File: src/rtl/v_sv_src_fifo.sv
// ---------------------------------------------------------------------------
// v_sv_src_fifo
//   Source-side synchronous FIFO with a valid/ready handshake on each side.
//   Entries are written into a small register array and read back from the
//   head slot. There is no same-cycle bypass. An entry pushed at edge N first
//   appears on out_data/out_valid after edge N.
//
// Parameters
//   WIDTH     data bits per entry (default 8)
//   DEPTH     number of entries (default 4). Must be a power of two and >= 2,
//             so that the pointers wrap naturally.
//
// Ports
//   clk          sole clock; all state changes on its rising edge
//   rst          synchronous active-high reset
//   in_valid     upstream offers in_data this cycle
//   in_ready     FIFO can accept an entry (count != DEPTH)
//   in_data      upstream payload
//   out_valid    out_data holds the oldest stored entry (count != 0)
//   out_ready    downstream consumes the head this cycle
//   out_data     head entry, read from storage (never from in_data)
//   count        current occupancy, 0..DEPTH
//   full_hit     sticky flag: in_valid was seen while full; cleared by rst only
//
// Optional feature (macro V_SV_SRC_FIFO_PARITY_EN)
//   in_par       parity bit stored alongside each entry
//   out_par_err  out_valid && (^out_data != stored parity of the head)
// ---------------------------------------------------------------------------
module v_sv_src_fifo #(
    parameter int WIDTH = 8,
    parameter int DEPTH = 4
) (
    input  logic                     clk,
    input  logic                     rst,
    input  logic                     in_valid,
    output logic                     in_ready,
    input  logic [WIDTH-1:0]         in_data,
    output logic                     out_valid,
    input  logic                     out_ready,
    output logic [WIDTH-1:0]         out_data,
    output logic [$clog2(DEPTH):0]   count,
`ifdef V_SV_SRC_FIFO_PARITY_EN
    input  logic                     in_par,
    output logic                     out_par_err,
`endif
    output logic                     full_hit
);

    localparam int AW = $clog2(DEPTH);
    localparam logic [AW:0]   DEPTH_C = (AW+1)'(DEPTH);
    localparam logic [AW:0]   CNT_ZERO = (AW+1)'(0);
    localparam logic [AW:0]   CNT_ONE  = (AW+1)'(1);
    localparam logic [AW-1:0] PTR_ZERO = AW'(0);
    localparam logic [AW-1:0] PTR_ONE  = AW'(1);

    // Even parity of one data word.
    function automatic logic calc_par(input logic [WIDTH-1:0] d);
        return ^d;
    endfunction

    logic [WIDTH-1:0] mem_r [DEPTH];
    logic [AW-1:0]    wr_ptr_r;
    logic [AW-1:0]    rd_ptr_r;
    logic [AW:0]      count_r;
    logic [AW:0]      count_nxt_s;
    logic             full_hit_r;
    logic             in_ready_s;
    logic             out_valid_s;
    logic             push_s;
    logic             pop_s;

    // Handshake flags are decoded from the registered occupancy only.
    always_comb begin
        in_ready_s  = (count_r != DEPTH_C);
        out_valid_s = (count_r != CNT_ZERO);
        push_s      = in_valid && in_ready_s;
        pop_s       = out_valid_s && out_ready;
    end

    // Occupancy update. A simultaneous push and pop leaves it unchanged.
    always_comb begin
        count_nxt_s = count_r;
        case ({push_s, pop_s})
            2'b10:   count_nxt_s = count_r + CNT_ONE;
            2'b01:   count_nxt_s = count_r - CNT_ONE;
            default: count_nxt_s = count_r;
        endcase
    end

    // Pointers, occupancy and the sticky full_hit flag. Reset discards the
    // stored entries and wins over any push/pop in the same cycle.
    always_ff @(posedge clk) begin
        if (rst) begin
            wr_ptr_r   <= PTR_ZERO;
            rd_ptr_r   <= PTR_ZERO;
            count_r    <= CNT_ZERO;
            full_hit_r <= 1'b0;
        end else begin
            // DEPTH is a power of two, so AW-bit pointers wrap DEPTH-1 -> 0.
            if (push_s) begin
                wr_ptr_r <= wr_ptr_r + PTR_ONE;
            end
            if (pop_s) begin
                rd_ptr_r <= rd_ptr_r + PTR_ONE;
            end
            count_r <= count_nxt_s;
            if (in_valid && !in_ready_s) begin
                full_hit_r <= 1'b1;
            end
        end
    end

    // Storage array write. The array is deliberately not reset, and a push
    // in the reset cycle is not written.
    always_ff @(posedge clk) begin
        if (push_s && !rst) begin
            mem_r[wr_ptr_r] <= in_data;
        end
    end

`ifdef V_SV_SRC_FIFO_PARITY_EN
    logic par_r [DEPTH];

    // Parity sideband storage, written in step with the data array.
    always_ff @(posedge clk) begin
        if (push_s && !rst) begin
            par_r[wr_ptr_r] <= in_par;
        end
    end

    // Head parity check, combinational from the registered head slot.
    always_comb begin
        out_par_err = out_valid_s && (calc_par(mem_r[rd_ptr_r]) != par_r[rd_ptr_r]);
    end
`endif

    // Output drive. out_data is the registered head slot.
    always_comb begin
        in_ready  = in_ready_s;
        out_valid = out_valid_s;
        out_data  = mem_r[rd_ptr_r];
        count     = count_r;
        full_hit  = full_hit_r;
    end

endmodule

File: config.mk
export PLATFORM = ihp-sg13g2
export DESIGN_NAME = v_sv_src_fifo
export DESIGN_NICKNAME = d
export VERILOG_FILES = /design/src/rtl/v_sv_src_fifo.sv
export SDC_FILE = /design/constraint.sdc
export NUM_CORES = 1
export LEC_CHECK = 0
export ABC_AREA = 1
export BUFFER_PORTS_ARGS = -buffer_cell sg13g2_buf_2
export CORE_ASPECT_RATIO = 1.5
export CORE_UTILIZATION = 59
export DETAILED_ROUTE_END_ITERATION = 10
export MAX_ROUTING_LAYER = Metal4
export PLACE_DENSITY = 0.88
export SYNTH_ARGS = -nofsm -noshare
export SYNTH_HDL_FRONTEND = slang
export SYNTH_SLANG_ARGS = --single-unit
File: constraint.sdc
create_clock -name clk -period 2.35 [get_ports clk]
set_clock_uncertainty 0.2 [all_clocks]
set_input_delay 0.1175 -clock clk [delete_from_list [all_inputs] [get_ports clk]]
set_output_delay 0.1175 -clock clk [all_outputs]
set_load 0.03 [all_outputs]
* Yosys cells after proc, flatten, opt, wreduce, memory -nomap -nowiden
Memory sizes are Yosys's and may differ from the RTL's. A register that Yosys moved wholly into a read port is not among the register bits.
Cells that the tools add are included.
** Word-level totals
- Flip-flop bits (word level) :: 8
- Memory bits (writable) :: 32
- Word-level logic and storage cells :: 25
- Input bits :: 12
- Output and inout bits :: 14
- Memories kept :: 1
** Memory list
- mem_r :: depth 4, width 8, read ports 1, clocked after Yosys merged registers in 1, write ports 1, line 61 : logic [WIDTH-1:0] mem_r [DEPTH];
** Operators by class
- Multiplexer cells :: 5
- Reduce and logical (&&, ||, !) cells :: 8
- Add/sub/neg operators :: 4
- Equality and inequality tests :: 3
** Operator list (number)
- 3-bit one-hot mux with 2 select lines :: 1
- 2-bit by 1-bit adder with 2-bit output, second input constant :: 2
- 1-bit logical AND :: 4
- 2-bit two-way mux :: 2
- 3-bit by 1-bit adder with 3-bit output, second input constant :: 1
- 3-bit inequality test, second input constant :: 1
- 3-bit nonzero test :: 1
- 3-bit by 1-bit subtractor with 3-bit output, second input constant :: 1
- 2-bit by 1-bit == test with 1-bit output, second input constant :: 1
- 2-bit == test, second input constant :: 1
- 1-bit zero test :: 2
- 1-bit two-way mux :: 2
- 2-bit nonzero test :: 1

* Depth between registers and ports, before layout
Gate-level depths: netlist of run 1.
- Depth after elaboration :: 5
- Mapped depth :: 8
- Depth with buffers taken out :: 7

* Least setup slack after synthesis of run 1
No wires, ideal clock.
- Path type :: reg2reg
- From :: register count_r[1], in the netlist count[1]
- To :: register count_r[2], in the netlist count[2]
- Setup time :: 0.118 ns
- Period minus slack after synthesis :: 1.298 ns
- Buffers on the path :: 0
- Path slack :: 1.052 ns
- Stages on the path, launching flop included :: 8
- Arrival time :: 0.980 ns
- Cells stage by stage :: dfrbpq_1 > nor2_2 > nand2_1 > nand2_2 > nand3_1 > nand2_1 > nand2_1 > nor2b_1
** Between the ends
- Cells in the longest elaborated chain, start to end :: 4
- Elaborated cells on any way between the ends :: 10
** Ends and longest elaborated chain
- start: declaration :: line 64 : logic [AW:0] count_r;
- start signal: assignment :: line 106 : count_r <= count_nxt_s;
- 3-bit nonzero test (*) :: line 75 : out_valid_s = (count_r != CNT_ZERO);
- named net out_valid :: line 38 : output logic out_valid,
- 1-bit logical AND (*) :: line 77 : pop_s = out_valid_s && out_ready;
- 2-bit by 1-bit == test with 1-bit output or 2-bit == test (tied branches) :: line 83 : case ({push_s, pop_s})
- 3-bit one-hot mux with 2 select lines or 2-bit nonzero test (tied branches)
Mark *: on every way through the listed nets, which the timed path passes. The rest lies on a longest branch.
A chain may end at the register's enable or synchronous reset.

* Final worst setup path of run 1
- From :: input port in_valid
- To :: memory mem_r[3][3]
** Between the ends
- Cells in the longest elaborated chain, start to end :: 4
** Ends and longest elaborated chain
- start: declaration :: line 35 : input logic in_valid,
- 1-bit logical AND :: line 76 : push_s = in_valid && in_ready_s;
- 1-bit logical AND :: line 116 : if (push_s && !rst) begin
- 1-bit two-way mux :: line 116
- 1-bit two-way mux (implied by the code) :: line 117 : mem_r[wr_ptr_r] <= in_data;
- end: declaration :: line 61
No other way between the ends.

==> results list, run 1 <==
- Outcome: finished, final reports clean
- Number of standard cells after synthesis: 220
* Period minus WS final: approximately 1.5 ns
- Final hold analysis gives a worst-case slack of between 0.09 and 0.1 ns.
* Die Width: between 90 and 100 µm
- The number of clock buffers added by TritonCTS is 9.
- Worst Path Arrival: between 1 and 1.5 ns
- Port Buffers: 25
- For this configuration, the core starts out at a cell density of between 60 and 70%.
- Pwr dens: about 480 nW/µm²
- The critical path is of the in -> reg type.
- The highest layer touched by signal routing is Metal4.
- Number of distinct library cell variants in the gate-level netlist after synthesis: 20
- Diode count: 0
- Post-CTS setup-driven buffer insertion count: 0
- The first global-routing pass estimated 9424 µm of wire.
- Register-to-Register Path Depth: 8
* Tapcells inserted: 0
- Measured against its own limit, the worst slew margin works out to 89.89%.
* Final antenna-violating net count: 0
- In this run the critical register-to-register path is launched from count[1].
* P_leak: between 100 and 150 nW
- The post-route netlist has about 13% of its cells at a drive strength greater than 1.
- Number of design rule violations left after detail routing: 0
- The initial antenna violation count came to 0.
- Least-Margin Pin Slew: about 0.25 ns
- Setup repair after global routing left no endpoint under its margin.
- DP Wirelength: around 4200 µm
* Multi-input gate area: ~1300 µm²
- Synthesized cell area: approximately 3500 µm²
- Counting the fill cells in the layout gives 264.
- Metal4 Wirelength: between 150 and 200 µm
- The final critical path takes up ~64% of the cycle.
- For this run, the number of Yosys warnings is 1.
- The path class of the tightest hold or removal check is reg -> reg.
- Clock-pin slew was measured on the worst setup and hold paths at roughly 0.040 ns.
- The floorplan has 24 rows.
- Final Wtd Congestion: 0.6005
* Cells on Worst Hold Path: 2
- Worst reg-to-reg setup slack: a little under 0.9 ns
- Number of pins with negative max-slew slack in the final report: 0
* Vias: 1666
- Wire length per cell after detailed routing: between 15 and 20 µm
- Fraction of the yosys area taken by sequential cells: between 50% and 60%
- STA puts the critical path data required time at between 2 and 2.5 ns.
* Overall Global Routing Usage: a little under a tenth
- Max-cap violations: 0
- Maximum buffer depth of the clock tree: 2
* Routed Metal3 length: about 2200 µm
- Worst-path fanout max: 8
- Number of top-level pins: 26
- End of the worst register-to-register path: mem_r[3][3]
* Total routed wire length on the Metal2 layer: 3287 µm
- Relative to the synthesized area, the layout overhead comes to 24.35%.
- The startpoint identified for the worst hold timing path is mem_r[1][4].
* DIE HEIGHT: between 100 and 150 µm
- Number of max-fanout violations in the final report: 0
- Number of DRC violations after detailed-routing iteration 0: roughly 120
* Fmax: between 600 and 700 MHz
* Clock latency on the worst-skew pair: 0.22 ns
* Quantity of gates resized following cts: 0
* Crit path max-delay cell type: sg13g2_dlygate4sd3_1
* Die ar.: 12780 µm²
* Total congestion overflow after global routing: 0
- STA classifies the critical path startpoint as an input pin.
- The floorplan step defined a core boundary enclosing 5704 µm².
* Syn Area/Cell: roughly 16 µm²
- Setup violations remaining at the end of the flow were counted as 0.
- The H-tree was split into 3 levels.
- Root buffer cell: sg13g2_buf_4
- Count of state elements after synthesis: 42
* Hold Violations, Final: 0
- The via count of the first global-routing pass was 1623.
* Pin count of the biggest net entering global routing: 9
* CTS tree: built
- First-pass iteration count of the detailed router: 4
* Number of vias per cell: 5.272
- FF/Latch Area: ~2000 µm²
* Worst vdd rail ir drop: 0.007433 V
- Final-layout setup total negative slack: 0 ns
- The final layout contains routed wiring with a total length of around 5600 µm.
- Peak per-stage delay on the critical path: roughly 0.35 ns
- The critical path goes through dlygate4sd3_1 -> buf_2 -> inv_1 -> a21oi_2 -> nand2_2 -> nor2_2 -> nand2_2 -> buf_1 -> buf_1 -> o21ai_1.
* Number of sinks on the clock net: 42
- In the final design database the tool counted 324 nets.
* Endpoint with the worst hold slack: mem_r[1][4]
* Kind of end point of the critical path: flop
[cell families (layout without fill, tap and decap cells)]
family	count (synthesis)	after routing	synth area share, %
xor+xnor	2	2	0.8185
compound gates	64	64	16.92
buf+inv	31	86	6.446
flops	42	42	58.01
other cells	1	42	0.2046
simple gates	80	80	17.60
[cell type report]
class	instances	share of cell area, %
tie	42	6.911
clock inverter	6	0.7404
timing repair buffer	50	11.72
inverter	21	2.592
multi-input combinational	146	28.42
clock buffer	9	2.962
sequential	42	46.65
[per-stage QoR]
stage / cells / cell area [µm²] / power (mW) / setup slack [ns] / utilization, %
finish: 316 / 4411 / 2.123 / 0.8411 / 77.32
detailed placement: 289 / 4052 / 1.815 / 0.9600 / 71.02
global placement: 289 / 4052 / 1.801 / 1.020 / 71.02
floorplan: 261 / 3845 / 1.660 / 1.052 / -
global route: 316 / 4411 / 2.231 / 0.7633 / 77.32
CTS: 316 / 4411 / 2.132 / 0.9277 / 77.32
[metal layers]
| layer | up-vias | track usage (%) |
|---|---|---|
| Metal5 | - | - |
| Metal4 | 0 | 0 |
| Metal3 | 52 | 9.565 |
| Metal2 | 713 | 18.61 |
| Metal1 | 901 | - |
[worst max-delay path by stage]
stage,from,endpoint,slack (ns)
global placement,count[1],mem_r[1][2],1.02
finish,in_valid,mem_r[3][3],0.84
CTS,in_valid,mem_r[3][2],0.93
floorplan,count[1],count[2],1.05
global route,in_valid,mem_r[3][3],0.76
detailed placement,count[1],mem_r[3][2],0.96
[registers in the layout, indices dropped and copies added (netlist names), named ones only]
| name | count |
|---|---|
| mem_r | 32 |
| count | 3 |
| rd_ptr_r | 2 |
| wr_ptr_r | 2 |
| full_hit | 1 |
[layout by cell type (no fill, tap or decap)]
master	n
sg13g2_a22oi_1	8
sg13g2_inv_1	27
sg13g2_nand3_1	3
sg13g2_buf_2	25
sg13g2_nor2b_1	2
sg13g2_nand2_2	4
sg13g2_nor3_1	1
sg13g2_xnor2_1	2
sg13g2_nand4_1	3
sg13g2_buf_1	13
sg13g2_a21oi_1	21
sg13g2_tiehi	42
sg13g2_dfrbpq_1	42
sg13g2_o21ai_1	34
sg13g2_a21oi_2	1
sg13g2_nand2_1	60
sg13g2_buf_4	9
sg13g2_nor2_1	5
sg13g2_nor2_2	2
sg13g2_dlygate4sd3_1	12
[synthesized netlist by cell type (all sizes together)]
cell    number  area [µm²]
buf         10       114.3
o21ai       34       308.4
dfrbpq      42        2058
a22oi        8       86.79
tiehi        1       7.258
nand2       64       479.0
nor2         7       58.06
xnor2        2       29.03
nor2b        2       18.14
nor3         1       9.072
inv         21       114.3
a21oi       22       205.0
nand3        3       27.22
nand4        3       32.66
[power by group]
part | internal, mW | switching [mW] | total, mW
combinational | 0.183 | 0.313 | 0.496
sequential | 1.25 | 0.0753 | 1.32
clock | 0.148 | 0.158 | 0.306
total | 1.58 | 0.546 | 2.12
[what timing repair did]
item / 4_1_cts / 5_1_grt
hold endpoints to repair: 42 / 0
hold buffers: 12 / 0
endpoints found under the setup margin: 0 / 0
[critical path, delay by kind of cell]
kind,cells,cell delay (ns)
AND/OR/NAND/NOR,3,0.24
buffers and inverters,5,0.76
AO/OA/AOI/OAI,2,0.26
Note: power is estimated with default switching activity, not from simulation.
==> inputs of run 2 (changes only) <==
- ABC_AREA: 1 -> 0
- CORE_UTILIZATION: 59 -> 57
- PLACE_DENSITY: 0.88 -> 0.85
- clock period: 2.35 -> 1.4 ns (I/O delays scaled with it)
==> results list, run 2 <==
- The run finished with clean final reports.
* Placement Rows: 25 (+4.2%)
- Area share of the largest cell type after synthesis: 57.83% (-0.18 points)
* Total routed wire length on the Metal2 layer: 3536 µm (+7.6%)
- Overall Global Routing Usage: 9.100% (-0.31 points)
* Switching power summed over all nets: 570.2 µW (+4.5%)
* CTS tree: built
- Most flops, register: mem_r
- Predominant post-synthesis flop cell: sg13g2_dfrbpq_1
- The worst path uses between 90 and 100% of the clock period.
- Library cell occupying the most area in the post-synthesis netlist: sg13g2_dfrbpq_1
- The normalized max-slew margin came to 89.27% (-0.62 points).
* Number of global-route vias before repair: 1377 (-15%)
* First-pass iteration count of the detailed router: 4 (unchanged)
* Vias: 1280 (-23%)
- Worst hold-check path type: reg -> reg
* Number of standard cells after synthesis: 140 (-36%)
- Crit path max-delay cell type: sg13g2_mux4_1
- Series of cell instances along the critical path: buf_2 -> mux4_1 -> buf_2
- Post-Route Hold Slack: 0.1051 ns (+0.01236 ns)
- Post-route cell area: 4405 µm² (-0.12%)
- Cell with the most instances after synthesis: sg13g2_dfrbpq_1
* Number of distinct library cell variants in the gate-level netlist after synthesis: 27 (+35%)
- The transition time of the tightest slew-check pin came to 0.2690 ns (+0.01551 ns).
- The number of max-fanout violations in the final report came to 0 (unchanged).
- Number of standard cells in the layout, taps in and fillers out: 235 (-26%)
- Tapcells inserted: 0 (unchanged)
* Pwr dens: 693.5 nW/µm² (+44%)
- Worst slack at placement: 0.008488 ns (-0.9515 ns)
- The area of the die came to 13110 µm² (+2.6%).
- Most numerous cell on the critical path: sg13g2_buf_2
- The post-route total power is 3.055 mW (+44%).
- The maximum fanout along the worst path is 8 (unchanged).
- Pin count of the biggest net entering global routing: 9 (unchanged)
* Maximum buffer depth of the clock tree: 2 (unchanged)
- The number of nets in the layout came to 243 (-25%).
- The combinational power share is 15.2% (-8.2 points).
* Final antenna-violating net count: 0 (unchanged)
- DP Wirelength: 4419 µm (+4.5%)
* Busiest layer in global routing: Metal2
- Count of state elements after synthesis: 42 (unchanged)
- Fmax: around 770 MHz
* Period minus WS final: roughly 1.3 ns
* Worst Setup Slack, final: 0.09357 ns (-0.7476 ns)
- The residual overflow from global routing came to 0 (unchanged).
- DIE HEIGHT: 131.8 µm (+1.4%)
- The initial antenna violation count was 0 (unchanged).
* Number of DRC violations after detailed-routing iteration 0: 116 (-1.7%)
- Maximum level of the CTS H-tree: 3 (unchanged)
- The setup TNS is 0 ns (unchanged).
- Syn Area/Cell: 25.41 µm² (+58%)
- The number of cells after detailed placement was 207 (-28%).
- The fill cell total of the finished layout was 247 (-6.4%).
- The weighted congestion reported at the end of routability-driven placement came to 0.6011 (about the same).
* Total core area: 6033 µm² (+5.8%)
- The total length of routed Metal4 wires was 51 µm (-74%).
- The number of ports placed on the die boundary came to 26 (unchanged).
- The required time at the endpoint of the critical path was 1.13 ns (-1.10 ns).
* Top library cells by usage in the layout, fill and taps aside: sg13g2_dfrbpq_1, sg13g2_tiehi, sg13g2_mux2_1, sg13g2_buf_2, sg13g2_dlygate4sd3_1
* Utilization of the core after routing: 73.02% (-4.3 points)
- The synthesized area was 3558 µm² (+0.31%).
- Number of sinks on the clock net: 42 (unchanged)
* Kind of cell adding the most delay to the critical path: buffers and inverters
- Metal4 Usage GRT: 0% (unchanged)
* Worst Path Arrival: 1.04 ns (-0.35 ns)
- Port Buffers: 25 (unchanged)
- Sorting the synthesized cells by how often they occur yields sg13g2_dfrbpq_1, sg13g2_mux2_1, sg13g2_mux4_1, sg13g2_nor2_1, sg13g2_nor2b_1.
- Fraction of the yosys area taken by sequential cells: 57.83% (-0.18 points)
* First-pass GRT wire length: 9180 µm (-2.6%)
- The share of post-route cells with drive strength above 1 was 17.87% (+4.9 points).
- The clock insertion delay at the later pin of the skew report was 0.22 ns (about the same).
* Max-cap violations: 0 (unchanged)
- Fraction of power spent switching nets: 18.66% (-7.0 points)
* Clock buffer count from CTS: 9 (unchanged)
* Clock network power share: 17.1% (+2.7 points)
- Internal cell power: 2.485 mW (+58%)
- STA classifies the critical path startpoint as a flop.
- Peak per-stage delay on the critical path: 0.29 ns (-0.06 ns)
- The flip-flop count of the largest register, all copies and words added came to 32 (unchanged).
* Worst vdd rail ir drop: 0.004275 V (-42%)
- By area the synthesized netlist is led by sg13g2_dfrbpq_1, sg13g2_mux2_1, sg13g2_mux4_1, sg13g2_buf_8, sg13g2_nor2_1.
- The cell sitting at the root of the clock tree is a sg13g2_buf_4.
- The count of warnings emitted by yosys came to 1 (unchanged).
* Number of vias per cell: 5.447 (+3.3%)
- Number of design rule violations left after detail routing: 0 (unchanged)
* Number of buffers and inverters on the critical path: 2 (-3)
* Final setup violation count: 0 (unchanged)
- The final wirelength was 5728 µm (+1.6%).
- The initial standard-cell utilization of the core was 58.98% (-3.2 points).
* Fraction of Metal2 tracks used by global routing: 18.02% (-0.58 points)
- The proportion of power drawn by flip-flops and latches is 67.7% (+5.5 points).
- Kind of end point of the critical path: output port
* Routed Metal3 length: 2140 µm (-0.65%)
- The total count of hold-check failures in the final report was 0 (unchanged).
- Critical path class: reg -> out
- Wire length per cell after detailed routing: 24.37 µm (+37%)
- The static leakage is 132.2 nW (+27%).
- Diode count: 0 (unchanged)
- Area added between synthesis and finish: 23.81%
- Number of pins with negative max-slew slack in the final report: 0 (unchanged)
* Clock transition at path regs: 0.05 ns (about the same)
* Metal3 usage in global routing: 9.241% (-0.32 points)
- The placed standard-cell area came to 4023 µm² (-0.72%).
- Die Width: 99.51 µm (+1.2%)
-- run 2: kinds of logic after synthesis --
| logic type | after synthesis | synth area share [%] |
|---|---|---|
| xor gates and xnor gates | 3 | 1.224 |
| DFF | 42 | 57.83 |
| and+or+nand+nor | 32 | 8.465 |
| buffers and inverters | 13 | 4.386 |
| AOI/OAI and AO/OA | 8 | 2.499 |
| muxes | 41 | 25.40 |
| other | 1 | 0.2040 |
-- run 2: worst paths after layout --
path / cells after the start / slack (ns) / endpoint / from
hold reg to reg: 2 / 0.11 / full_hit / full_hit
setup reg to reg: 6 / 0.11 / mem_r[1][1] / count[1]
setup / recovery: 3 / 0.09 / out_data[2] / flop
hold / removal: 2 / 0.11 / full_hit / full_hit
-- run 2: routing by layer --
metal	vias up	share of wire (%)
Metal1	689	-
Metal2	576	62
Metal3	15	37
Metal4	0	0.89
Metal5	-	0
-- run 2: area by class of cell --
cell class	instances	area, µm²	area share, %
inverters	4	21.77	0.4942
repair buffers	48	518.9	11.78
multi-input cells	84	1339	30.40
clock buffers	9	130.6	2.965
clock inverters	6	32.66	0.7414
tie cells	42	304.8	6.919
flip-flops and latches	42	2058	46.71
-- run 2: repair_timing --
item / CTS / global route
endpoints found under the hold margin: 41 / 0
hold buffers: 11 / 0
pin swaps: 0 / 2
gates cloned: 0 / 0
setup endpoints to repair: 1 / 21
setup buffers: 0 / 2
resized for setup: 1 / 1
-- run 2: worst min-delay path: cells and delay by family (launching register included) --
kind,cells,cell delay (ns)
flops,1,0.19
buf+inv,1,0.04
compound gates,1,0.05
-- run 2: power by group through the flow --
| stage | clock, mW | combinational, mW | sequential (mW) |
|---|---|---|---|
| 2_1_floorplan | 0 | 0.336 | 2.05 |
| 5_1_grt | 0.580 | 0.502 | 2.09 |
| 6_report | 0.523 | 0.465 | 2.07 |
| 3_3_place_gp | 0 | 0.425 | 2.07 |
| 4_1_cts | 0.537 | 0.465 | 2.07 |
| 3_5_place_dp | 0 | 0.441 | 2.09 |
==> inputs of run 3 (changes only) <==
- REMOVE_ABC_BUFFERS: unset -> 1
==> results list, run 3 (synthesis results as in run 2) <==
- Outcome: finished, final reports clean
- Post-place instance area: 4032 µm² (+0.23%)
- Vias: 1295 (+1.2%)
- The number of max-fanout violations in the final report came to 0 (unchanged).
- Maximum buffer depth of the clock tree: 2 (unchanged)
- The maximum number of pins on one net before global-route repair came to 9 (unchanged).
- The average wire per cell in the routed design was 23.80 µm (-2.4%).
- Leaving out fill and tap cells, the most frequent cell in the layout is sg13g2_tiehi.
* Post-route cell area: 4424 µm² (+0.41%)
- Root buffer cell: sg13g2_buf_4
- The count of inserted antenna diode cells came to 0 (unchanged).
* CTS tree: built
- Setup repair after global routing missed its margin: false
- Worst reg-to-reg setup slack: 0.09 ns (-0.02 ns)
* First-pass iteration count of the detailed router: 4 (unchanged)
- The minimum setup slack after placement is 0.08156 ns (+0.07307 ns).
- In this run the critical register-to-register path is captured at mem_r[3][3].
- Number of pins with negative max-slew slack in the final report: 0 (unchanged)
- The number of buffers and inverters on the critical path was 2 (unchanged).
- Maximum level of the CTS H-tree: 3 (unchanged)
- Most flops, register: mem_r
* Req. time, crit path: 1.30 ns (+0.17 ns)
* Start point of the worst hold path: in_valid
- Crit path max-delay cell type: sg13g2_dfrbpq_1
- The wire length of the first global-routing pass was 8892 µm (-3.1%).
- The signal on the critical path passes through nor2_2 -> a21oi_2 -> buf_1 -> and4_1 -> buf_2 -> mux2_1.
- Portion of the clock cycle consumed by the worst path in the final layout: 93.80% (+0.49 points)
* Post-Route Hold Slack: 0.03533 ns (-0.06972 ns)
- Final antenna-violating net count: 0 (unchanged)
- The number of CTS-inserted buffers was 9 (unchanged).
- The normalized max-slew margin was 89.17% (-0.10 points).
- The most critical setup path has its startpoint at count[1].
- The number of ports placed on the die boundary came to 26 (unchanged).
- The DRC violation total after the first TritonRoute iteration came to 81 (-30%).
- The fill cell total of the finished layout is 246 (-0.40%).
- The fmax was 761.5 MHz (-0.52%).
- Broken down by cell family, the worst path's largest delay share belongs to buffers and inverters.
* Number of design rule violations left after detail routing: 0 (unchanged)
- The weighted congestion reported at the end of routability-driven placement was 0.6019 (+0.13%).
* Crit Reg-Reg Startpoint: count[1]
- The detailed placer's ending HPWL came to 4384 µm (-0.79%).
- The total clock sinks came to 42 (unchanged).
- The critical path is of the reg -> reg type.
- Overall Global Routing Usage: 8.800% (-0.30 points)
- Number of vias per cell: 5.487 (+0.74%)
* Max-cap violations: 0 (unchanged)
* Pwr dens: 688.7 nW/µm² (-0.69%)
- The final period demand of the worst path was 1.313 ns (+0.006795 ns).
- Register-to-Register Path Depth: 6 (unchanged)
- Placement Rows: 25 (unchanged)
* Worst Setup Slack, final: 0.08678 ns (-0.006795 ns)
- Total design power: 3.046 mW (-0.29%)
- The die outline width came to 99.51 µm (unchanged).
- The area of the placeable core was 6033 µm² (unchanged).
- Number of global-route vias before repair: 1361 (-1.2%)
- Peak per-stage delay on the critical path: 0.20 ns (-0.09 ns)
- Worst vdd rail ir drop: 0.006666 V (+56%)
- Number of antenna violations at the first check in global routing: 0 (unchanged)
- Die ar.: 13110 µm² (unchanged)
* Worst-path fanout max: 8 (unchanged)
* Starting density of the core: 58.98% (unchanged)
- The final wirelength was 5616 µm (-2.0%).
- The transition time of the tightest slew-check pin came to 0.2716 ns (+0.002568 ns).
- The hold path depth was 5 (+3).
- The number of setup violations in the final report is 0 (unchanged).
* Fraction of layout cells with a size suffix above 1: 18.22% (+0.35 points)
- For hold timing, the worst endpoint is mem_r[0][3].
- Hold Violations, Final: 0 (unchanged)
* Port Buffers: 25 (unchanged)
* Area added between synthesis and finish: 24.32%
- The static leakage was 130.9 nW (-0.94%).
- Kind of end point of the critical path: flop
- Clock latency on the worst-skew pair: 0.22 ns (about the same)
- STA classifies the critical path startpoint as a flop.
- The register clock-pin slew on the reported worst setup and hold paths came to 0.05 ns (about the same).
- Net count of the finished layout: 244 (+0.41%)
- The residual overflow from global routing was 0 (unchanged).
* DIE HEIGHT: 131.8 µm (unchanged)
* Top library cells by usage in the layout, fill and taps aside: sg13g2_tiehi, sg13g2_dfrbpq_1, sg13g2_mux2_1, sg13g2_buf_2, sg13g2_dlygate4sd3_1
- The worst path arrival time came to 1.22 ns (+0.18 ns).
- Tapcells inserted: 0 (unchanged)
- Final-layout setup total negative slack: 0 ns (unchanged)
- The tightest min-delay check is of the in -> reg type.
- The flip-flop count of the largest register, all copies and words added came to 32 (unchanged).
run 3: layer usage:
| metal | wire (µm) | global-route usage, % | up-vias | part of all wire, % |
|---|---|---|---|---|
| Metal3 | 2079 | 8.548 | 24 | 37 |
| Metal2 | 3448 | 17.92 | 577 | 61 |
| Metal5 | 0 | - | - | 0 |
| Metal1 | - | - | 694 | - |
| Metal4 | 88 | 0 | 0 | 1.6 |
run 3: worst max path at each step:
stage               cells past startpoint     endpoint  slack [ns]
floorplan                               4  mem_r[1][0]      -0.007
global placement                        5  mem_r[2][0]        0.11
detailed placement                      5  mem_r[2][4]        0.08
CTS                                     3  out_data[3]        0.04
global route                            6  mem_r[3][5]        0.03
finish                                  6  mem_r[3][3]        0.09
run 3: power by group:
| group | switching (mW) | internal (mW) |
|---|---|---|
| combinational | 0.196 | 0.268 |
| clock | 0.263 | 0.249 |
| sequential | 0.101 | 1.97 |
| total | 0.559 | 2.49 |
run 3: layout make-up:
class	count	area, µm²	share of cell area [%]
clock inverter	6	32.66	0.7383
multi-input combinational	84	1337	30.23
tie	42	304.8	6.891
inverter	4	21.77	0.4922
sequential	42	2059	46.55
timing repair buffer	49	537.1	12.14
clock buffer	9	130.6	2.953
run 3: tightest hold or removal path, stage by stage:
cell	delay [ns]
sg13g2_buf_2	0.08
sg13g2_inv_1	0.05
sg13g2_a21oi_2	0.03
sg13g2_nand3b_1	0.06
sg13g2_mux2_1	0.13
run 3: timing repair:
item,4_1_cts,5_1_grt
resized for setup,0,2
hold buffers,13,0
setup buffers,0,1
endpoints found under the setup margin,0,11
endpoints found under the hold margin,38,0
run 3: per-stage QoR:
| step | utilization, % | cells |
|---|---|---|
| floorplan | - | 172 |
| global placement | 66.83 | 207 |
| detailed placement | 66.83 | 207 |
| CTS | 73.05 | 235 |
| global route | 73.32 | 236 |
| finish | 73.32 | 236 |
